This run uses the IHP SG13G2 PDK with a modified .lib file. The gates' delay, capacitance and power values were changed, so the results differ from those of the original IHP SG13G2. The other PDK files (.lef, .gds, wire RC) are unchanged.

**config.mk**
```make
export PLATFORM = ihp-sg13g2
export DESIGN_NAME = idma_obi_write_issuer
export DESIGN_NICKNAME = d
export VERILOG_FILES = /design/src/rtl/idma_obi_write_issuer_pkg.sv /design/src/rtl/fifo_v3.sv /design/src/rtl/idma_obi_write_issuer.sv
export SDC_FILE = /design/constraint.sdc
export NUM_CORES = 1
export LEC_CHECK = 0
export ABC_AREA = 1
export BUFFER_PORTS_ARGS = -buffer_cell sg13g2_buf_2
export CORE_ASPECT_RATIO = 1.4
export CORE_MARGIN = 35
export CORE_UTILIZATION = 46
export CTS_BUF_LIST = sg13g2_buf_2
export DETAILED_ROUTE_END_ITERATION = 10
export LIB_FILES = /design/modified/sg13g2_stdcell_typ_1p20V_25C.lib
export PLACE_DENSITY = 0.89
export SLEW_MARGIN = 0
export SYNTH_ARGS = -nofsm -noshare
export SYNTH_HDL_FRONTEND = slang
export SYNTH_SLANG_ARGS = --single-unit
```
**constraint.sdc**
```tcl
create_clock -name clk_i -period 2.76 [get_ports clk_i]
set_input_delay 0 -clock clk_i [delete_from_list [all_inputs] [get_ports clk_i]]
set_output_delay 0 -clock clk_i [all_outputs]
set_load 0.02 [all_outputs]
```
**src/rtl/idma_obi_write_issuer_pkg.sv**
```systemverilog
// Shared helpers for the OBI write issuer.
// Holds only width helpers; the issuer itself works on plain logic vectors.
package idma_obi_write_issuer_pkg;

    // Width of an index over n items. Never zero, so a single-item case still
    // gets a legal one-bit vector.
    function automatic int unsigned idx_width(input int unsigned n);
        return (n > 1) ? $clog2(n) : 1;
    endfunction

    // Width of a counter that has to reach n inclusive.
    function automatic int unsigned cnt_width(input int unsigned n);
        return $clog2(n + 1);
    endfunction

endpackage

```
**src/rtl/fifo_v3.sv**
```systemverilog
// Synchronous FIFO with the common_cells fifo_v3 interface.
//   clk_i/rst_ni      : clock, asynchronous active-low reset
//   flush_i           : drop all entries
//   testmode_i        : unused here, kept for interface compatibility
//   full_o/empty_o    : status flags
//   usage_o           : entry count (wraps to 0 when exactly full)
//   data_i/push_i     : write port, push is ignored while full
//   data_o/pop_i      : head of queue, pop is ignored while empty
// With FALL_THROUGH=1 a push into an empty FIFO is visible on data_o in the
// same cycle; with FALL_THROUGH=0 data_o is always the stored head.
module fifo_v3 #(
    parameter bit          FALL_THROUGH = 1'b0,
    parameter int unsigned DATA_WIDTH   = 32,
    parameter int unsigned DEPTH        = 8,
    parameter type         dtype        = logic [DATA_WIDTH-1:0],
    parameter int unsigned ADDR_DEPTH   = (DEPTH > 1) ? $clog2(DEPTH) : 1
) (
    input  logic                  clk_i,
    input  logic                  rst_ni,
    input  logic                  flush_i,
    input  logic                  testmode_i,
    output logic                  full_o,
    output logic                  empty_o,
    output logic [ADDR_DEPTH-1:0] usage_o,
    input  dtype                  data_i,
    input  logic                  push_i,
    output dtype                  data_o,
    input  logic                  pop_i
);
    localparam int unsigned           CntW     = ADDR_DEPTH + 1;
    localparam logic [CntW-1:0]       DepthCnt = CntW'(DEPTH);
    localparam logic [ADDR_DEPTH-1:0] LastPtr  = ADDR_DEPTH'(DEPTH - 1);

    logic [ADDR_DEPTH-1:0] rd_ptr_q, rd_ptr_d, wr_ptr_q, wr_ptr_d;
    logic [CntW-1:0]       cnt_q, cnt_d;
    dtype                  mem_q [DEPTH];
    logic                  bypass, do_push, do_pop;
    logic                  unused_testmode;

    assign unused_testmode = testmode_i;

    assign full_o  = (cnt_q == DepthCnt);
    assign usage_o = cnt_q[ADDR_DEPTH-1:0];
    assign bypass  = FALL_THROUGH && (cnt_q == '0) && push_i;
    assign empty_o = (cnt_q == '0) && !(FALL_THROUGH && push_i);
    assign data_o  = bypass ? data_i : mem_q[rd_ptr_q];

    // A bypassed word popped in the same cycle never touches the storage.
    assign do_push = push_i && !full_o && !(bypass && pop_i);
    assign do_pop  = pop_i && (cnt_q != '0);

    always_comb begin
        rd_ptr_d = rd_ptr_q;
        wr_ptr_d = wr_ptr_q;
        cnt_d    = cnt_q + CntW'(do_push) - CntW'(do_pop);
        if (do_push) wr_ptr_d = (wr_ptr_q == LastPtr) ? '0 : wr_ptr_q + 1'b1;
        if (do_pop)  rd_ptr_d = (rd_ptr_q == LastPtr) ? '0 : rd_ptr_q + 1'b1;
        if (flush_i) begin
            rd_ptr_d = '0;
            wr_ptr_d = '0;
            cnt_d    = '0;
        end
    end

    always_ff @(posedge clk_i or negedge rst_ni) begin
        if (!rst_ni) begin
            rd_ptr_q <= '0;
            wr_ptr_q <= '0;
            cnt_q    <= '0;
        end else begin
            rd_ptr_q <= rd_ptr_d;
            wr_ptr_q <= wr_ptr_d;
            cnt_q    <= cnt_d;
        end
    end

    always_ff @(posedge clk_i or negedge rst_ni) begin
        if (!rst_ni) begin
            for (int i = 0; i < int'(DEPTH); i++) mem_q[i] <= '0;
        end else if (do_push && !flush_i) begin
            mem_q[wr_ptr_q] <= data_i;
        end
    end

endmodule

```
**src/rtl/idma_obi_write_issuer.sv**
```systemverilog
// OBI write issuer: turns legalized write beats plus their data into OBI
// write requests, tracks outstanding beats, and folds per-beat errors into one
// completion per 1D transfer.
//   clk_i/rst_ni                    : clock, asynchronous active-low reset
//   meta_valid_i/meta_ready_o       : beat descriptor handshake
//   meta_addr_i                     : word-aligned write address
//   meta_offset_i/meta_tailer_i     : first valid byte / end byte (0 = full word)
//   meta_last_i                     : beat closes its 1D transfer
//   data_valid_i/data_ready_o/data_i: write data, consumed together with meta
//   obi_*                           : OBI A channel (write only) and R channel
//   rsp_valid_o/rsp_ready_i/rsp_err_o: one completion per 1D transfer
//   busy_o                          : a beat is in flight or a completion waits
module idma_obi_write_issuer
    import idma_obi_write_issuer_pkg::*;
#(
    parameter int unsigned  DataWidth      = 32,
    parameter int unsigned  AddrWidth      = 32,
    parameter int unsigned  MaxOutstanding = 4,
    localparam int unsigned StrbWidth      = DataWidth / 8,
    localparam int unsigned OffsetWidth    = idx_width(StrbWidth)
) (
    input  logic                   clk_i,
    input  logic                   rst_ni,
    input  logic                   meta_valid_i,
    output logic                   meta_ready_o,
    input  logic [AddrWidth-1:0]   meta_addr_i,
    input  logic [OffsetWidth-1:0] meta_offset_i,
    input  logic [OffsetWidth-1:0] meta_tailer_i,
    input  logic                   meta_last_i,
    input  logic                   data_valid_i,
    output logic                   data_ready_o,
    input  logic [DataWidth-1:0]   data_i,
    output logic                   obi_req_o,
    input  logic                   obi_gnt_i,
    output logic                   obi_we_o,
    output logic [AddrWidth-1:0]   obi_addr_o,
    output logic [StrbWidth-1:0]   obi_be_o,
    output logic [DataWidth-1:0]   obi_wdata_o,
    input  logic                   obi_rvalid_i,
    input  logic                   obi_err_i,
    output logic                   rsp_valid_o,
    input  logic                   rsp_ready_i,
    output logic                   rsp_err_o,
    output logic                   busy_o
);
    localparam int unsigned             CreditWidth = cnt_width(MaxOutstanding);
    localparam int unsigned             UsageWidth  = idx_width(MaxOutstanding);
    localparam logic [CreditWidth-1:0]  CreditMax   = CreditWidth'(MaxOutstanding);
    localparam logic [StrbWidth-1:0]    AllOnes     = '1;

    // A credit is one granted beat whose completion has not been consumed.
    // Non-last beats return theirs on rvalid; the last beat of a transfer
    // keeps its credit until the backend takes the response, which bounds
    // the response FIFO by the same counter.
    logic [CreditWidth-1:0] credits_q, credits_d;
    logic                   err_acc_q, err_acc_d;

    logic grant;
    logic inflight_empty, inflight_last;
    logic rsp_push, rsp_pop, rsp_empty, rsp_head;
    logic beat_done;

    logic                  inflight_full_unused, rsp_full_unused;
    logic [UsageWidth-1:0] inflight_usage_unused, rsp_usage_unused;

    logic [StrbWidth-1:0] lo_mask, hi_mask;

    // ---------------------------------------------------------------- A channel
    // Reset gating keeps the request quiet even if upstream is already valid.
    assign obi_req_o    = rst_ni & meta_valid_i & data_valid_i & (credits_q < CreditMax);
    assign grant        = obi_req_o & obi_gnt_i;
    assign meta_ready_o = grant;
    assign data_ready_o = grant;

    assign obi_we_o    = 1'b1;
    assign obi_addr_o  = meta_addr_i;
    assign obi_wdata_o = data_i;

    // Bytes from offset upward, and below tailer unless tailer means full word.
    assign lo_mask  = AllOnes << meta_offset_i;
    assign hi_mask  = (meta_tailer_i == '0) ? AllOnes : ~(AllOnes << meta_tailer_i);
    assign obi_be_o = lo_mask & hi_mask;

    // ---------------------------------------------------------------- R channel
    // The in-flight FIFO carries only the last flag; R returns in order.
    fifo_v3 #(
        .FALL_THROUGH (1'b0),
        .DATA_WIDTH   (1),
        .DEPTH        (MaxOutstanding)
    ) i_inflight_fifo (
        .clk_i      (clk_i),
        .rst_ni     (rst_ni),
        .flush_i    (1'b0),
        .testmode_i (1'b0),
        .full_o     (inflight_full_unused),
        .empty_o    (inflight_empty),
        .usage_o    (inflight_usage_unused),
        .data_i     (meta_last_i),
        .push_i     (grant),
        .data_o     (inflight_last),
        .pop_i      (obi_rvalid_i)
    );

    assign rsp_push  = obi_rvalid_i & inflight_last;
    assign beat_done = obi_rvalid_i & ~inflight_last;

    always_comb begin
        err_acc_d = err_acc_q;
        if (obi_rvalid_i) err_acc_d = inflight_last ? 1'b0 : (err_acc_q | obi_err_i);
    end

    fifo_v3 #(
        .FALL_THROUGH (1'b0),
        .DATA_WIDTH   (1),
        .DEPTH        (MaxOutstanding)
    ) i_rsp_fifo (
        .clk_i      (clk_i),
        .rst_ni     (rst_ni),
        .flush_i    (1'b0),
        .testmode_i (1'b0),
        .full_o     (rsp_full_unused),
        .empty_o    (rsp_empty),
        .usage_o    (rsp_usage_unused),
        .data_i     (err_acc_q | obi_err_i),
        .push_i     (rsp_push),
        .data_o     (rsp_head),
        .pop_i      (rsp_pop)
    );

    assign rsp_valid_o = ~rsp_empty;
    assign rsp_err_o   = rsp_head & ~rsp_empty;
    assign rsp_pop     = rsp_valid_o & rsp_ready_i;

    // Grant, non-last completion and response pop may coincide; the
    // intermediate value may wrap but the net result stays in range.
    assign credits_d = credits_q + CreditWidth'(grant)
                                 - CreditWidth'(beat_done)
                                 - CreditWidth'(rsp_pop);

    always_ff @(posedge clk_i or negedge rst_ni) begin
        if (!rst_ni) begin
            credits_q <= '0;
            err_acc_q <= 1'b0;
        end else begin
            credits_q <= credits_d;
            err_acc_q <= err_acc_d;
        end
    end

    assign busy_o = (credits_q != '0);

`ifndef SYNTHESIS
    a_no_orphan_rvalid: assert property (@(posedge clk_i) disable iff (!rst_ni)
        obi_rvalid_i |-> !inflight_empty);

    a_req_stable: assert property (@(posedge clk_i) disable iff (!rst_ni)
        (obi_req_o && !obi_gnt_i) |=> (obi_req_o && $stable(obi_addr_o) &&
                                       $stable(obi_be_o) && $stable(obi_wdata_o)));
`endif

endmodule

```
**ihp-sg13g2_excerpts/config.mk**
```make
# Excerpt of ihp-sg13g2/config.mk
# A value set with ?= is a default, which the design's own settings replace.
export DONT_USE_CELLS += \
sg13g2_lgcp_1 \
sg13g2_sighold \
sg13g2_slgcp_1 \
sg13g2_dfrbp_2
export CORE_MARGIN ?= 17.5
export PLACE_DENSITY ?= 0.65
export MIN_ROUTING_LAYER    ?= Metal2
export MAX_ROUTING_LAYER    ?= Metal5
```
**ihp-sg13g2_excerpts/tech.lef**
```lef
# Excerpt of ihp-sg13g2/lef/sg13g2_tech.lef
LAYER Metal2
  TYPE ROUTING ;
  DIRECTION VERTICAL ;
  PITCH 0.48 ;
  WIDTH 0.20 ;
END Metal2
LAYER Metal3
  TYPE ROUTING ;
  DIRECTION HORIZONTAL ;
  PITCH 0.42 ;
  WIDTH 0.20 ;
END Metal3
LAYER Metal4
  TYPE ROUTING ;
  DIRECTION VERTICAL ;
  PITCH 0.48 ;
  WIDTH 0.20 ;
END Metal4
LAYER Metal5
  TYPE ROUTING ;
  DIRECTION HORIZONTAL ;
  PITCH 0.42 ;
  WIDTH 0.20 ;
END Metal5
# Excerpt of ihp-sg13g2/lef/sg13g2_stdcell.lef
SITE CoreSite
  CLASS CORE ;
  SIZE 0.48 BY 3.78 ;
END CoreSite
```
**ihp-sg13g2_excerpts/setRC.tcl**
```tcl
# Excerpt of ihp-sg13g2/setRC.tcl
# kohm/um and pF/um, for estimates until the routed wires are extracted.
set_layer_rc -layer Metal2 -resistance 2.53519E-03 -capacitance 1.69121E-04
set_layer_rc -layer Metal3 -resistance 1.54329E-03 -capacitance 1.82832E-04
set_layer_rc -layer Metal4 -resistance 6.31424E-04 -capacitance 1.66454E-04
set_layer_rc -layer Metal5 -resistance 6.84051E-04 -capacitance 8.57431E-05
set_wire_rc -signal -resistance 2.07259E-03 -capacitance 1.73072E-04
set_wire_rc -clock -resistance 2.48603E-03 -capacitance 1.44812E-04
```
**ihp-sg13g2_excerpts/modified/cells.lib**
```liberty
/* modified .lib (not the original values) */
/* Excerpt of the modified library that the flow read. It holds, for a selection of cell families,
   the type with the most instances after synthesis of run 1. Some cells of the worst setup path
   after layout of run 1 are included. Delay tables are given for some arcs of that path, cut to the
   rows and columns near its slews and loads. Where several tables fit an arc's edges, the slowest
   sets its delay; tables that set no delay on this path are left out. Further tables are examples,
   with their first few index points only. Other cells, attributes and tables are omitted. */
/* /design/modified/sg13g2_stdcell_typ_1p20V_25C.lib (modified) */
library (sg13g2_stdcell_typ_1p20V_25C) {
  delay_model : table_lookup;
  capacitive_load_unit (1,pf);
  leakage_power_unit : "1pW";
  time_unit : "1ns";
  voltage_unit : "1V";
  nom_voltage : 1.2;
  power_lut_template (POWER_7x7ds1) {
    variable_1 : input_transition_time;
    variable_2 : total_output_net_capacitance;
  }
  lu_table_template (TIMING_DELAY_7x7ds1) {
    variable_1 : input_net_transition;
    variable_2 : total_output_net_capacitance;
  }
  power_lut_template (passive_POWER_7x1ds1) {
    variable_1 : input_transition_time;
  }
  cell (sg13g2_a21oi_1) {
    area : 9.072;
    cell_leakage_power : 155.689;
    pin (Y) {
      direction : "output";
      function : "!((A1*A2)+B1)";
      timing () {
        related_pin : "A1";
        timing_sense : negative_unate;
        timing_type : combinational;
        cell_rise (TIMING_DELAY_7x7ds1) {
          index_1 ("0.0186, 0.0966");
          index_2 ("0.001, 0.0234, 0.039");
          values ( \
            "0.0455029, 0.173342, 0.260674", \
            "0.0704684, 0.204827, 0.29257" \
          );
        }
      }
    }
    pin (A1) {
      direction : "input";
      capacitance : 0.00340573;
    }
    pin (A2) {
      direction : "input";
      capacitance : 0.00344592;
    }
    pin (B1) {
      direction : "input";
      capacitance : 0.00325247;
    }
  }
  cell (sg13g2_buf_1) {
    area : 7.2576;
    cell_leakage_power : 191.952;
    pin (X) {
      direction : "output";
      function : "A";
      timing () {
        related_pin : "A";
        timing_sense : positive_unate;
        timing_type : combinational;
        cell_rise (TIMING_DELAY_7x7ds1) {
          index_1 ("0.0186, 0.0966, 0.174");
          index_2 ("0.001, 0.0234");
          values ( \
            "0.0700783, 0.162594", \
            "0.116994, 0.210411", \
            "0.146341, 0.240798" \
          );
        }
      }
      internal_power () {
        related_pin : "A";
        rise_power (POWER_7x7ds1) {
          index_1 ("0.0186, 0.0966, 0.174");
          index_2 ("0.001, 0.0234");
          values ( \
            "0.0078859, 0.0084517", \
            "0.00751141, 0.00797517", \
            "0.00756384, 0.00790405" \
          );
        }
      }
    }
    pin (A) {
      direction : "input";
      capacitance : 0.00203705;
    }
  }
  cell (sg13g2_dfrbpq_1) {
    area : 48.9888;
    cell_leakage_power : 898.508;
    pin (Q) {
      direction : "output";
      function : "IQ";
      timing () {
        related_pin : "CLK";
        timing_sense : non_unate;
        timing_type : rising_edge;
        cell_rise (TIMING_DELAY_7x7ds1) {
          index_1 ("0.0186, 0.0966");
          index_2 ("0.001, 0.0234, 0.039, 0.0648");
          values ( \
            "0.256352, 0.363352, 0.43439, 0.552257", \
            "0.317968, 0.425911, 0.49714, 0.614419" \
          );
        }
      }
    }
    pin (CLK) {
      direction : "input";
      capacitance : 0.00252041;
      internal_power () {
        rise_power (passive_POWER_7x1ds1) {
          index_1 ("0.0186, 0.0966");
          values ( \
            "0.0176749, 0.0170568" \
          );
        }
      }
    }
    pin (D) {
      direction : "input";
      capacitance : 0.00129185;
    }
    pin (RESET_B) {
      direction : "input";
      capacitance : 0.00462886;
    }
    ff (IQ,IQN) {
      clear : "RESET_B'";
      clocked_on : "CLK";
      next_state : "D";
    }
  }
  cell (sg13g2_inv_1) {
    area : 5.4432;
    cell_leakage_power : 87.5744;
    pin (Y) {
      direction : "output";
      function : "!(A)";
    }
    pin (A) {
      direction : "input";
      capacitance : 0.00246601;
    }
  }
  cell (sg13g2_inv_4) {
    area : 10.8864;
    pin (Y) {
      direction : "output";
      function : "!(A)";
      timing () {
        related_pin : "A";
        timing_sense : negative_unate;
        timing_type : combinational;
        cell_fall (TIMING_DELAY_7x7ds1) {
          index_1 ("0.0966, 0.174, 0.3294");
          index_2 ("0.001, 0.0936, 0.156");
          values ( \
            "0.0546863, 0.201228, 0.266018", \
            "0.068287, 0.259282, 0.335788", \
            "0.0852517, 0.346198, 0.44473" \
          );
        }
      }
    }
    pin (A) {
      direction : "input";
      capacitance : 0.00965015;
    }
  }
  cell (sg13g2_mux2_1) {
    area : 18.144;
    cell_leakage_power : 310.387;
    pin (X) {
      direction : "output";
      function : "(!S*A0)+(S*A1)";
      timing () {
        related_pin : "A0";
        timing_sense : positive_unate;
        timing_type : combinational;
        cell_rise (TIMING_DELAY_7x7ds1) {
          index_1 ("0.0186, 0.0966, 0.174");
          index_2 ("0.001, 0.0234");
          values ( \
            "0.109645, 0.207655", \
            "0.158932, 0.257404", \
            "0.192472, 0.292183" \
          );
        }
      }
    }
    pin (A0) {
      direction : "input";
      capacitance : 0.00328105;
    }
    pin (A1) {
      direction : "input";
      capacitance : 0.00340384;
    }
    pin (S) {
      direction : "input";
      capacitance : 0.00595937;
    }
  }
  cell (sg13g2_nand2_1) {
    area : 7.2576;
    cell_leakage_power : 137.305;
    pin (Y) {
      direction : "output";
      function : "!(A*B)";
      timing () {
        related_pin : "A";
        timing_sense : negative_unate;
        timing_type : combinational;
        cell_fall (TIMING_DELAY_7x7ds1) {
          index_1 ("0.0186, 0.0966");
          index_2 ("0.001, 0.0234");
          values ( \
            "0.0397971, 0.163867", \
            "0.0698692, 0.218591" \
          );
        }
      }
    }
    pin (A) {
      direction : "input";
      capacitance : 0.00251076;
    }
    pin (B) {
      direction : "input";
      capacitance : 0.00259096;
    }
  }
  cell (sg13g2_nor2_1) {
    area : 7.2576;
    cell_leakage_power : 117.751;
    pin (Y) {
      direction : "output";
      function : "!(A+B)";
      timing () {
        related_pin : "A";
        timing_sense : negative_unate;
        timing_type : combinational;
        cell_rise (TIMING_DELAY_7x7ds1) {
          index_1 ("0.0966, 0.174, 0.3294");
          index_2 ("0.001, 0.0234, 0.039");
          values ( \
            "0.0597056, 0.185676, 0.26765", \
            "0.0714059, 0.210388, 0.293408", \
            "0.0857264, 0.253857, 0.342716" \
          );
        }
      }
      internal_power () {
        related_pin : "B";
        rise_power (POWER_7x7ds1) {
          index_1 ("0.0186, 0.0966, 0.174");
          index_2 ("0.001, 0.0234");
          values ( \
            "0.00319907, 0.00379743", \
            "0.00307961, 0.00343467", \
            "0.00330029, 0.003403" \
          );
        }
      }
    }
    pin (A) {
      direction : "input";
      capacitance : 0.00352719;
    }
    pin (B) {
      direction : "input";
      capacitance : 0.00338611;
    }
  }
  cell (sg13g2_nor3_1) {
    area : 9.072;
    pin (Y) {
      direction : "output";
      function : "!(A+B+C)";
      timing () {
        related_pin : "C";
        timing_sense : negative_unate;
        timing_type : combinational;
        cell_fall (TIMING_DELAY_7x7ds1) {
          index_1 ("0.0186, 0.0966");
          index_2 ("0.001, 0.0234");
          values ( \
            "0.0217163, 0.0667094", \
            "0.0431553, 0.108693" \
          );
        }
      }
    }
    pin (A) {
      direction : "input";
      capacitance : 0.00349274;
    }
    pin (B) {
      direction : "input";
      capacitance : 0.00350582;
    }
    pin (C) {
      direction : "input";
      capacitance : 0.00336256;
    }
  }
  cell (sg13g2_o21ai_1) {
    area : 9.072;
    cell_leakage_power : 149.435;
    pin (Y) {
      direction : "output";
      function : "!((A1+A2)*B1)";
      timing () {
        related_pin : "A1";
        timing_sense : negative_unate;
        timing_type : combinational;
        cell_rise (TIMING_DELAY_7x7ds1) {
          index_1 ("0.0186, 0.0966");
          index_2 ("0.001, 0.0234");
          values ( \
            "0.0862255, 0.288479", \
            "0.122999, 0.330281" \
          );
        }
      }
    }
    pin (A1) {
      direction : "input";
      capacitance : 0.0034727;
    }
    pin (A2) {
      direction : "input";
      capacitance : 0.00344082;
    }
    pin (B1) {
      direction : "input";
      capacitance : 0.00330592;
    }
  }
  cell (sg13g2_tiehi) {
    area : 7.2576;
    cell_leakage_power : 83.6152;
    pin (L_HI) {
      direction : "output";
      function : "1";
    }
  }
  cell (sg13g2_xnor2_1) {
    area : 14.5152;
    cell_leakage_power : 284.36;
    pin (Y) {
      direction : "output";
      function : "!(A^B)";
      timing () {
        related_pin : "B";
        timing_sense : positive_unate;
        timing_type : combinational;
        when : "A";
        cell_rise (TIMING_DELAY_7x7ds1) {
          index_1 ("0.0186, 0.0966, 0.174");
          index_2 ("0.001, 0.0234");
          values ( \
            "0.0701141, 0.138943", \
            "0.103341, 0.173722", \
            "0.125329, 0.196631" \
          );
        }
      }
    }
    pin (A) {
      direction : "input";
      capacitance : 0.00590288;
    }
    pin (B) {
      direction : "input";
      capacitance : 0.00534273;
    }
  }
}
```
Results with the modified .lib:
# == Word level (Yosys, flattened, before mapping) ==
# Cells that the tools add are included.
# classes
eq_ne,6
n_shift,2
reduce_logical,13
mux,18
n_bitwise,17
n_lt_le_gt_ge,7
add_sub_neg,11
# op_table
op,count
$ge 3x3->1 const B,4
$not 2->3,4
$sub 3x1->3,4
$add 3x1->3,3
$reduce_bool 3->1,3
$add 2x1->2 const B,4
$and 1x1->1,8
$bwmux 4,2
$eq 2x2->1 const B,4
$mux 2,4
$shl 4x2->4 const A,2
$mux 1,7
$eq 3x3->1 const B,2
$logic_and 1x1->1,6
$lt 3x1->1 const B,2
$and 4x4->4,1
$bmux 1 s2,2
$demux 1 s2,2
$mux 4,1
$not 4->4,1
$logic_not 3->1,1
$lt 3x3->1 const B,1
$logic_not 1->1,2
$logic_not 2->1,1
2 further kinds,3
# word_totals
wordCells,90
ff_bits,26
input_bits,77

# == Depth between registers and ports, before layout ==
# Gate-level depths: netlist of run 1.
# depth
ltp_word,8
ltp_mapped,12

# == Modules after synthesis ==
# Synthesis of run 1 repeated with hierarchy kept, for this count alone.
# unflattened
hier_cells,283
hier_area_um2,3548.9
# modules_own_cells
module,seq_area_each_um2,instances,cells_each,area_per_inst_um2
idma_obi_write_issuer,196.0,1,130,1206.5
fifo_v3 at i_rsp_fifo,538.9,1,78,1181.1
fifo_v3 at i_inflight_fifo,538.9,1,75,1161.2

# == Worst setup path before layout of run 1 ==
# No wires, ideal clock.
# synth_timing
path_type,reg2reg
start,register credits_q[2]
end,register i_inflight_fifo.cnt_q[2]
arrival_ns,1.190
setup_ns,0.203
path_stages_with_launch,10
slack_ns,1.367
t_required_ns,2.557
period_less_slack_ns,1.393
cell_sequence,dfrbpq_1 > nor3_2 > nand2_2 > inv_4 > nand2_2 > inv_4 > nand2_2 > nor2_2 > a21oi_2 > xnor2_1
# synth_between
elab_chain_cells,6
# synth_rtl
item,line,text
"start, declared",idma_obi_write_issuer.sv:55,"logic [CreditWidth-1:0] credits_q, credits_d;"
"start signal, assigned",idma_obi_write_issuer.sv:145,credits_q <= credits_d;
$lt 3x3->1,idma_obi_write_issuer.sv:70,assign obi_req_o = rst_ni & meta_valid_i & data_valid_i & (credits_q < CreditMax);
$and 1x1->1,idma_obi_write_issuer.sv:70,
via obi_req_o,idma_obi_write_issuer.sv:33,"output logic obi_req_o,"
$and 1x1->1,idma_obi_write_issuer.sv:71,assign grant = obi_req_o & obi_gnt_i;
via data_ready_o,idma_obi_write_issuer.sv:31,"output logic data_ready_o,"
$logic_and 1x1->1,fifo_v3.sv:49,assign do_push = push_i && !full_o && !(bypass && pop_i);
$add 3x1->3,fifo_v3.sv:55,cnt_d = cnt_q + CntW'(do_push) - CntW'(do_pop);
$sub 3x1->3,fifo_v3.sv:55,
via i_inflight_fifo.cnt_d[2],fifo_v3.sv:35,"logic [CntW-1:0] cnt_q, cnt_d;"
"end signal, assigned",fifo_v3.sv:73,cnt_q <= cnt_d;
"end, declared",fifo_v3.sv:35,
# The timed path passes the listed nets, and every way through them passes these cells.
# A chain may end at the register's enable or synchronous reset.

# == Worst setup path in the final report of run 1 ==
# layout_timing
start,register i_inflight_fifo.rd_ptr_q[0]
end,register credits_q[2]
# layout_between
elab_chain_cells,8
# layout_rtl
item,line,text
"start, declared",fifo_v3.sv:34,"logic [ADDR_DEPTH-1:0] rd_ptr_q, rd_ptr_d, wr_ptr_q, wr_ptr_d;"
"start signal, assigned",fifo_v3.sv:71,rd_ptr_q <= rd_ptr_d;
$not 2->3 (not written as such),fifo_v3.sv:46,assign data_o = bypass ? data_i : mem_q[rd_ptr_q];
$bmux 1 s2,fifo_v3.sv:46,
$mux 1 (not written as such) (2 in a row),fifo_v3.sv:46,
$not 1->1,idma_obi_write_issuer.sv:105,assign beat_done = obi_rvalid_i & ~inflight_last;
$and 1x1->1,idma_obi_write_issuer.sv:105,
$sub 3x1->3,idma_obi_write_issuer.sv:137,- CreditWidth'(beat_done)
$sub 3x1->3,idma_obi_write_issuer.sv:138,- CreditWidth'(rsp_pop);
via credits_d[2],idma_obi_write_issuer.sv:55,
# The timed path passes the listed nets, and every way through them passes these cells. The select of a mux whose other input is x is not followed.

# == Cells and area after synthesis of run 1, for the excerpt's cell types ==
# synth_cell_usage
cell,count,area_um2
buf_1,66,479.0
nor2_1,33,239.5
dfrbpq_1,26,1273.7
inv_1,19,103.4
xnor2_1,16,232.2
a21oi_1,14,127.0
nand2_1,9,65.3
nor3_1,6,54.4
inv_4,4,43.5
mux2_1,1,18.1
o21ai_1,1,9.1
tiehi,1,7.3
types not in the excerpt (11),34,390.0
total,230,3042.7

# == Cell delays on the worst setup path of the routed design of run 1 ==
# Loads are pin plus wire capacitance. Wire resistance can move a delay away from a plain table lookup.
# layout_launch
path_type,reg2reg
launch_clock_arrival_ns,0.2963
# layout_path_arcs
cell,pins,edge_in_out,input_wire_delay_ns,in_slew_ns,output_load_pF,arc_delay_ns,out_arrival_ns
dfrbpq_1,CLK->Q,rise->rise,0.0000,0.0922,0.0256,0.4325,0.7288
inv_4,A->Y,rise->fall,0.0001,0.1802,0.0124,0.0929,0.8218
nor2_1,B->Y,fall->rise,0.0000,0.0667,0.0054,0.0699,0.8917
nor3_1,C->Y,rise->fall,0.0000,0.0623,0.0082,0.0518,0.9435
nor2_1,B->Y,fall->rise,0.0001,0.0490,0.0105,0.0933,1.0369
nand2_1,A->Y,rise->fall,0.0000,0.0953,0.0044,0.0921,1.1290
nor2_1,B->Y,fall->rise,0.0000,0.0656,0.0104,0.0979,1.2269
nor3_1,C->Y,rise->fall,0.0001,0.0963,0.0093,0.0673,1.2943
nor2_2,A->Y,fall->rise,0.0001,0.0536,0.0112,0.0745,1.3688
nand2_1,A->Y,rise->fall,0.0001,0.0584,0.0110,0.1158,1.4848
nor2_1,A->Y,fall->rise,0.0000,0.1037,0.0066,0.0924,1.5772
xnor2_1,B->Y,rise->rise,0.0001,0.0728,0.0028,0.0986,1.6759
# layout_capture
arrival_ns,1.6759
t_required_ns,2.8643
slack_ns,1.1884

Results with the modified .lib:
==> impl_metrics.yaml, run 1 <==
cells_and_area:
  nets: 275
  regArea_um2: 1274
  drive_above_1_share_pct: 25.25
  final_area_um2: 2874
  diodes: 0
  multi_input_area_um2: 1114
  syn_to_final_growth_pct: -5.546
  fillers: 378
  stdcell_count: 198
synth:
  syn_area_um2: 3043
  yosys-top-cells-area: "dfrbpq_1, buf_1, nor2_1"
  synth_comb_area_leader: "buffers and inverters"
  syn_avg_cell_area_um2: 13.23
  ys_ff_latch: 26
  synth_cells: 230
  synthMuxAreaShare_pct: 0.5963
  ys_types: 23
  yosys_warnings: 1
  synth-compound-area-share_pct: 6.140
  yosys.area.top_type: "dfrbpq_1"
  syn-num-nets: 307
  seq_area_frac_synth_pct: 41.86
  synth_top_area_share_pct: 41.86
  ys.flop_type: "dfrbpq_1"
  synth-simple-area-share_pct: 19.38
  synth.most_common_cell: "buf_1"
  synth_common_cells: "buf_1, nor2_1, dfrbpq_1"
  synth-xor-area-share_pct: 10.50
clocking:
  worstSkewPairLatency_ns: 0.30
  cts_sinks: 26
  numCtsBuffers: 5
  clock-root-buffer: "buf_2"
  clk_pin_slew_ns: 0.09
  cts_tree: "done"
  htreeDepth: 2
  clock_path_buffers: 2
place:
  gp_congestion: 0.4785
  io_buffers: 22
  place_area_um2: 2785
  place_inst: 189
  dp_hpwl_um: 4118
power:
  leakage_nw: 327.7
  power.density_nw_per_um2: 691.0
  peakVddDrop_v: 0.007819
timing:
  hold_violations: 0
  period_needed_ns: 1.572
  fin_worst_skew_ns: 0.001458
  drv_fanout: 0
  tightest_slew_ns: 0.3067
  tns_ns: 0
  max_freq_mhz: 636.3
  finalCritPeriodShare_pct: 56.94
  finalMaxSlewViolations: 0
  rsz0062_at_grt: "no"
  slew_headroom_pct: 87.77
  finalSetupViolCount: 0
worst_setup_path:
  crit_path_start_kind: "flip-flop"
  arrival_ns: 1.68
  path_max_fanout: 5
  setup.worst_path.class: "reg -> reg"
  cpMaxStageDelayCell: "dfrbpq_1"
  regToRegSetupSlack_ns: 1.19
  critPathMaxStageDelay_ns: 0.43
  crit_top_cell: "nor2_1"
  endpoint_kind: "flip-flop"
  required_ns: 2.86
  r2r-start: "i_inflight_fifo.rd_ptr_q[0]"
  crit-reg2reg-capture: "credits_q[2]"
  cp_num_buf_inv: 1
  reg2regPathDepth: 11
  crit_family: "simple AND/OR/NAND/NOR gates"
  cp_cell_sequence: "inv_4 -> nor2_1 -> nor3_1 -> nor2_1 -> nand2_1 -> nor2_1 -> nor3_1 -> nor2_2 -> nand2_1 -> nor2_1 -> xnor2_1"
route:
  avgViaCountPerCell: 5.636
  ant_nets: 0
  drtIter0Drc: 28
  metal3WireLength_um: 1957
  wl_metal2_um: 2927
  wl_per_cell_um: 24.92
  first_pass_iters: 4
  drc: 0
  vias: 1116
  wl_metal4_um: 50
  wirelength_um: 4935
grt:
  groute.usage.overall_pct: 2.931
  grt_use_metal2_pct: 7.595
  use_metal3_pct: 4.395
  grt_start_max_net_pins: 9
  use_metal4_pct: 0.05668
  grt_pass1_vias: 1158
  gr-total-overflow: 0
  antenna_found_initial: 0
  grt_pass1_wl_um: 7639
  grt.busiest_layer: "Metal2"
floorplan:
  rows: 24
  tap_cells: 0
  die_area_um2: 23060
  fp.coreArea_um2: 6227
  initial_utilization_pct: 48.86
  die_x_um: 138.7
  die_y_um: 166.2
  io_pins: 152
min_path:
  holdPathStages: 0
  hold_end: "obi_addr_o[18]"
  worstHoldStart: "meta_addr_i[18]"
  hold_class: "in -> out"
run:
  max_cap_viol_count: 0
run_status:
  status: "finished, final reports clean"
-- worst max-delay path by stage --
stage	start	endpoint	slack (ns)	cells past startpoint
2_1_floorplan	credits_q[2]	i_inflight_fifo.cnt_q[2]	1.37	9
3_3_place_gp	i_rsp_fifo.cnt_q[1]	credits_q[2]	1.33	9
3_5_place_dp	i_inflight_fifo.rd_ptr_q[0]	credits_q[2]	1.25	11
6_report	i_inflight_fifo.rd_ptr_q[0]	credits_q[2]	1.19	11
5_1_grt	i_inflight_fifo.rd_ptr_q[0]	credits_q[2]	1.04	11
4_1_cts	i_inflight_fifo.rd_ptr_q[0]	credits_q[2]	1.20	11
-- registers in the layout, indices dropped and copies added, names as in the netlist --
signal                    cells
credits_q                     3
i_inflight_fifo.cnt_q         3
i_inflight_fifo.rd_ptr_q      2
i_rsp_fifo.cnt_q              3
i_inflight_fifo.mem_q         4
i_rsp_fifo.mem_q              4
i_inflight_fifo.wr_ptr_q      2
err_acc_q                     1
i_rsp_fifo.wr_ptr_q           2
i_rsp_fifo.rd_ptr_q           2
-- timing repair --
item / 4_1_cts / 5_1_grt
resized for setup: 0 / 0
setup buffers: 0 / 0
hold endpoints to repair: 1 / 0
hold buffers: 2 / 0
-- per-layer routing --
metal | up-vias | part of all wire [%]
Metal1 | 595 | -
Metal2 | 507 | 59
Metal3 | 14 | 40
Metal4 | 0 | 1.0
Metal5 | - | 0
-- through the flow --
stage / util (%) / power (mW) / hold slack (ns) / setup slack [ns]
floorplan: - / 1.807 / 0.05077 / 1.367
global placement: 44.73 / 1.854 / 0.00007988 / 1.330
detailed placement: 44.73 / 1.885 / 0.00007988 / 1.251
CTS: 46.15 / 1.999 / 0.00007988 / 1.200
global route: 46.15 / 2.076 / 0.0001300 / 1.043
finish: 46.15 / 1.986 / 0.00001523 / 1.188
-- logic make-up (layout without fill, tap and decap cells) --
group	after synthesis	count (layout)
buffers and inverters	92	60
and+or+nand+nor	69	69
DFF	26	26
xor gates and xnor gates	22	22
AOI/OAI and AO/OA	19	19
other	1	1
muxes	1	1
-- cell type report --
| type | instances | share of cell area, % |
|---|---|---|
| tie cells | 1 | 0.2525 |
| flip-flops and latches | 26 | 44.32 |
| clock inverters | 2 | 0.3788 |
| repair buffers | 27 | 8.838 |
| inverters | 26 | 5.871 |
| multi-input cells | 111 | 38.76 |
| clock buffers | 5 | 1.578 |
-- placed cells by master (no fill, tap or decap), drive strengths merged --
cell	netlist	routed
a21oi	16	16
a22oi	2	2
buf	66	30
dfrbpq	26	26
dlygate4sd3	0	2
inv	26	28
mux2	1	1
nand2	15	15
nand2b	1	1
nand3	2	2
nand3b	1	1
nor2	39	39
nor2b	3	3
nor3	8	8
o21ai	1	1
tiehi	1	1
xnor2	16	16
xor2	6	6
-- power by group --
group          switching (mW)  total (mW)  internal, mW
Clock                  0.0683       0.121        0.0519
Sequential             0.0970        1.33          1.23
Combinational           0.256       0.538         0.282
Total                   0.422        1.99          1.56
No activity file was read; power rests on OpenSTA's default activity.
==> inputs of run 2 (changes only) <==
ABC_AREA = 0   (was 1)
CORE_UTILIZATION = 44   (was 46)
PLACE_DENSITY = 0.83   (was 0.89)
clock period = 1.5 ns   (was 2.76 ns; I/O delays follow)
Results with the modified .lib:
==> impl_metrics.yaml, run 2 <==
cells_and_area:
  final_common_cell: "buf_2"
  final_cell_mix: "buf_2, buf_1, dfrbpq_1"
  nets: 305
  diodes: 0
  regArea_um2: 1285
  stdcell_count: 229
  syn_to_final_growth_pct: 4.089
  drive_above_1_share_pct: 25.33
  utilization_pct: 47.99
  fillers: 438
  largestRegisters: "i_inflight_fifo.mem_q x4, i_rsp_fifo.mem_q x4"
  final_area_um2: 3464
  multi_input_area_um2: 1432
run_status:
  status: "complete, but fails checks"
  violations: "negative setup slack"
route:
  first_pass_iters: 4
  wl_metal2_um: 3283
  wirelength_um: 6017
  wl_per_cell_um: 26.28
  wl_metal4_um: 330
  drtIter0Drc: 70
  vias: 1442
  avgViaCountPerCell: 6.297
  ant_nets: 0
  metal3WireLength_um: 2393
  drc: 0
synth:
  synthMuxAreaShare_pct: 8.834
  syn_avg_cell_area_um2: 14.47
  synth_comb_area_leader: "buffers and inverters"
  syn-num-nets: 307
  ys_ff_latch: 26
  yosys-top-cells-area: "dfrbpq_1, buf_1, mux2_1"
  ys.flop_type: "dfrbpq_1"
  synth-simple-area-share_pct: 16.20
  synth_cells: 230
  synth_top_area_share_pct: 38.28
  synth.most_common_cell: "buf_1"
  yosys.area.top_type: "dfrbpq_1"
  synth-xor-area-share_pct: 6.543
  synth-compound-area-share_pct: 10.08
  syn_area_um2: 3328
  yosys_warnings: 1
  synth_common_cells: "buf_1, dfrbpq_1, mux2_1, nor2_1"
  ys_types: 32
  seq_area_frac_synth_pct: 38.28
place:
  dp_hpwl_um: 4431
  place_area_um2: 3153
  io_buffers: 22
  place_inst: 206
  gp_congestion: 0.5166
clocking:
  numCtsBuffers: 5
  cts_tree: "done"
  worstSkewPairLatency_ns: 0.30
  clk_pin_slew_ns: 0.11
  cts_sinks: 26
  htreeDepth: 2
  clock_path_buffers: 2
  clock-root-buffer: "buf_2"
floorplan:
  die_y_um: 172.9
  tap_cells: 0
  rows: 26
  die_x_um: 143.5
  fp.coreArea_um2: 7218
  initial_utilization_pct: 46.10
  die_area_um2: 24810
  io_pins: 152
worst_setup_path:
  crit-reg2reg-capture: "credits_q[2]"
  r2r-start: "i_inflight_fifo.rd_ptr_q[1]"
  endpoint_kind: "flip-flop"
  regToRegSetupSlack_ns: -0.06
  cpMaxStageDelayCell: "dfrbpq_2"
  path_max_fanout: 4
  crit_path_start_kind: "flip-flop"
  arrival_ns: 1.67
  reg2regPathDepth: 6
  required_ns: 1.61
  critPathMaxStageDelay_ns: 0.39
  cp_cell_sequence: "mux2_1 -> nand2b_2 -> buf_1 -> and4_1 -> a221oi_1 -> xnor2_1"
  setup.worst_path.class: "reg -> reg"
timing:
  finalMaxSlewViolations: 0
  drv_fanout: 0
  tns_ns: -0.2667
  finalSetupViolCount: 6
  slew_headroom_pct: 88.04
  fin_worst_skew_ns: 0.01972
  period_needed_ns: 1.558
  rsz0062_at_grt: "yes"
  setup_ws_ns: -0.05847
  hold_violations: 0
  finalCritPeriodShare_pct: 103.9
  max_freq_mhz: 641.7
  tightest_slew_ns: 0.2999
grt:
  grt_pass1_vias: 1430
  grt_pass1_wl_um: 9043
  antenna_found_initial: 0
  gr-total-overflow: 0
  grt_start_max_net_pins: 9
  groute.usage.overall_pct: 3.195
min_path:
  hold_class: "in -> out"
  holdPathStages: 0
  hold_end: "obi_addr_o[7]"
  worstHoldStart: "meta_addr_i[7]"
power:
  leakage_nw: 368.9
  peakVddDrop_v: 0.01403
  p_total_mw: 3.501
  power.density_nw_per_um2: 1011
run:
  max_cap_viol_count: 0
==> run 2: where the power goes <==
| part | internal (mW) | switching [mW] |
|---|---|---|
| clock network | 0.114 | 0.145 |
| registers | 2.08 | 0.155 |
| logic | 0.614 | 0.391 |
| total | 2.81 | 0.692 |
==> run 2: per-stage QoR <==
step | hold slack, ns | setup WS, ns
final | 0.00001641 | -0.05847
after detailed placement | 0.00007988 | -0.06899
after floorplan | 0.05077 | 0.006526
after CTS | 0.00007988 | -0.03777
after global routing | 0.0001301 | -0.1245
after global placement | 0.00007988 | 0.008000
==> run 2: final cells by class <==
cell class / instances / area share [%]
multi-input combinational: 118 / 41.33
sequential: 26 / 37.09
timing repair buffer: 64 / 17.23
inverter: 12 / 2.252
clock buffer: 6 / 1.572
clock inverter: 2 / 0.3143
tie: 1 / 0.2095
==> run 2: what timing repair did <==
action	4_1_cts	5_1_grt
setup endpoints to repair	8	18
hold endpoints to repair	5	0
cloned	0	0
pin swaps	2	9
hold buffers	4	0
setup buffers	10	4
resized for setup	11	12
==> run 2: worst max path at each step <==
stage	from	endpoint	slack, ns	cells after the start
global placement	i_inflight_fifo.rd_ptr_q[1]	credits_q[1]	0.008	6
floorplan	i_inflight_fifo.rd_ptr_q[0]	i_rsp_fifo.mem_q[1]	0.007	5
global route	i_inflight_fifo.rd_ptr_q[1]	credits_q[1]	-0.12	6
detailed placement	i_inflight_fifo.rd_ptr_q[1]	credits_q[1]	-0.07	6
finish	i_inflight_fifo.rd_ptr_q[1]	credits_q[2]	-0.06	6
CTS	i_inflight_fifo.rd_ptr_q[1]	i_rsp_fifo.mem_q[0]	-0.04	6
==> run 2: worst max-delay path, delay by kind of cell, from the launching register on <==
kind / cells / cell delay, ns
buffers and inverters: 1 / 0.12
multiplexers: 1 / 0.26
flip-flops: 1 / 0.39
XOR/XNOR: 1 / 0.12
AO/OA/AOI/OAI: 1 / 0.17
AND/OR/NAND/NOR: 2 / 0.31
==> run 2: kinds of logic after synthesis <==
group,Yosys count
simple gates,58
xor+xnor,15
buf+inv,85
mux,14
other cells,1
flops,26
compound gates,31
==> run 2: routing by layer <==
| metal | track usage, % | vias up | share of wire [%] |
|---|---|---|---|
| Metal1 | - | 727 | - |
| Metal2 | 7.976 | 644 | 55 |
| Metal3 | 4.779 | 69 | 40 |
| Metal4 | 0.3162 | 2 | 5.5 |
| Metal5 | 0 | - | 0.15 |
==> inputs of run 3 (changes only) <==
CORE_UTILIZATION = 40   (was 44)
PLACE_DENSITY = 0.8   (was 0.83)
clock period = 1.3 ns   (was 1.5 ns; I/O delays follow)
Results with the modified .lib:
==> impl_metrics.yaml, run 3 (same netlist as run 2, synthesis figures left out) <==
worst_setup_path:
  endpoint_kind: "flip-flop"
  reg2regPathDepth: 6
  r2r-start: "i_inflight_fifo.rd_ptr_q[1]"
  crit_path_start_kind: "flip-flop"
  required_ns: 1.43
  path_max_fanout: 5
  cpMaxStageDelayCell: "dfrbpq_2"
  setup.worst_path.class: "reg -> reg"
  regToRegSetupSlack_ns: -0.26
  cp_num_cells: 6
  cp_cell_sequence: "mux2_1 -> nand2b_2 -> and4_1 -> buf_1 -> nor3_1 -> a221oi_1"
  critPathMaxStageDelay_ns: 0.39
  arrival_ns: 1.68
  crit_family: "simple AND/OR/NAND/NOR gates"
  cp_num_buf_inv: 1
  crit-reg2reg-capture: "credits_q[1]"
place:
  place_inst: 227
  dp_hpwl_um: 4837
  io_buffers: 22
  place_area_um2: 3322
  gp_congestion: 0.5077
grt:
  grt_pass1_vias: 1480
  groute.usage.overall_pct: 3.285
  grt_pass1_wl_um: 9655
  grt_use_metal2_pct: 8.266
  grt_start_max_net_pins: 9
  use_metal4_pct: 0.3074
  grt.busiest_layer: "Metal2"
  antenna_found_initial: 0
  gr-total-overflow: 0
  use_metal3_pct: 4.961
floorplan:
  fp.coreArea_um2: 7838
  initial_utilization_pct: 42.45
  io_pins: 152
  die_x_um: 147.1
  die_y_um: 177.9
  rows: 27
  tap_cells: 0
  die_area_um2: 26170
clocking:
  clock-root-buffer: "buf_2"
  worstSkewPairLatency_ns: 0.31
  clk_pin_slew_ns: 0.10
  cts_tree: "done"
  cts_sinks: 26
  numCtsBuffers: 5
  clock_path_buffers: 2
  htreeDepth: 2
route:
  ant_nets: 0
  vias: 1470
  drc: 0
  drtIter0Drc: 90
  first_pass_iters: 4
  wl_metal4_um: 283
  wl_metal2_um: 3404
  avgViaCountPerCell: 5.927
  wirelength_um: 6337
  wl_per_cell_um: 25.55
  metal3WireLength_um: 2648
timing:
  setup_ws_ns: -0.2572
  finalSetupViolCount: 23
  whs_ns: 0.00001642
  fin_worst_skew_ns: 0.01796
  period_needed_ns: 1.557
  tightest_slew_ns: 0.2872
  hold_violations: 0
  max_freq_mhz: 642.2
  rsz0062_at_grt: "yes"
  finalCritPeriodShare_pct: 119.8
  drv_fanout: 0
  finalMaxSlewViolations: 0
  slew_headroom_pct: 88.55
run:
  max_cap_viol_count: 0
cells_and_area:
  regArea_um2: 1285
  fillers: 471
  drive_above_1_share_pct: 27.82
  nets: 324
  utilization_pct: 47.13
  final_common_cell: "buf_1"
  syn_to_final_growth_pct: 11.01
  final_cell_mix: "buf_1, buf_2, dfrbpq_1"
  final_area_um2: 3694
  diodes: 0
  stdcell_count: 248
  multi_input_area_um2: 1453
  largestRegisters: "i_inflight_fifo.mem_q x4, i_rsp_fifo.mem_q x4"
run_status:
  status: "complete, but fails checks"
  violations: "negative setup slack"
min_path:
  worstHoldStart: "data_i[26]"
  hold_class: "in -> out"
  hold_end: "obi_wdata_o[26]"
  holdPathStages: 0
power:
  leakage_nw: 411.4
  power.density_nw_per_um2: 1129
  peakVddDrop_v: 0.003498
[run 3: report_power, final]
part / switching [mW] / internal, mW / total [mW]
sequential: 0.172 / 2.40 / 2.57
combinational: 0.484 / 0.820 / 1.30
clock: 0.161 / 0.131 / 0.292
total: 0.818 / 3.35 / 4.17
[run 3: timing repair]
| item | 4_1_cts | 5_1_grt |
|---|---|---|
| hold buffers | 4 | 0 |
| setup buffers | 4 | 8 |
| setup endpoints to repair | 24 | 27 |
| endpoints found under the hold margin | 5 | 0 |
| pin swaps | 5 | 9 |
| resized for setup | 15 | 17 |
[run 3: worst max path at each step]
stage	startpoint	end	slack (ns)
final	i_inflight_fifo.rd_ptr_q[1]	credits_q[1]	-0.26
after global routing	i_inflight_fifo.rd_ptr_q[0]	i_rsp_fifo.cnt_q[1]	-0.32
after floorplan	credits_q[2]	i_inflight_fifo.cnt_q[2]	-0.17
after CTS	i_inflight_fifo.rd_ptr_q[1]	credits_q[1]	-0.22
after global placement	i_inflight_fifo.rd_ptr_q[1]	credits_q[2]	-0.13
after detailed placement	i_inflight_fifo.rd_ptr_q[1]	credits_q[2]	-0.20
[run 3: layout make-up]
cell class / instances / share of cell area [%]
Sequential cell: 26 / 34.77
Tie cell: 1 / 0.1965
Timing Repair Buffer: 83 / 21.81
Inverter: 12 / 2.112
Multi-Input combinational cell: 118 / 39.34
Clock inverter: 2 / 0.2947
Clock buffer: 6 / 1.473
[run 3: layer usage]
metal | part of all wire (%) | up-vias
Metal4 | 4.5 | 0
Metal1 | - | 760
Metal2 | 54 | 656
Metal5 | 0 | -
Metal3 | 42 | 54
[run 3: metrics by stage]
stage                     power [mW]  worst slack (ns)  setup TNS [ns]
final                          4.170           -0.2572          -3.272
after global routing           4.332           -0.3240          -5.445
after CTS                      4.025           -0.2212          -2.838
after detailed placement       3.711           -0.2019          -2.189
after global placement         3.677           -0.1324          -1.407
after floorplan                3.492           -0.1734          -1.778
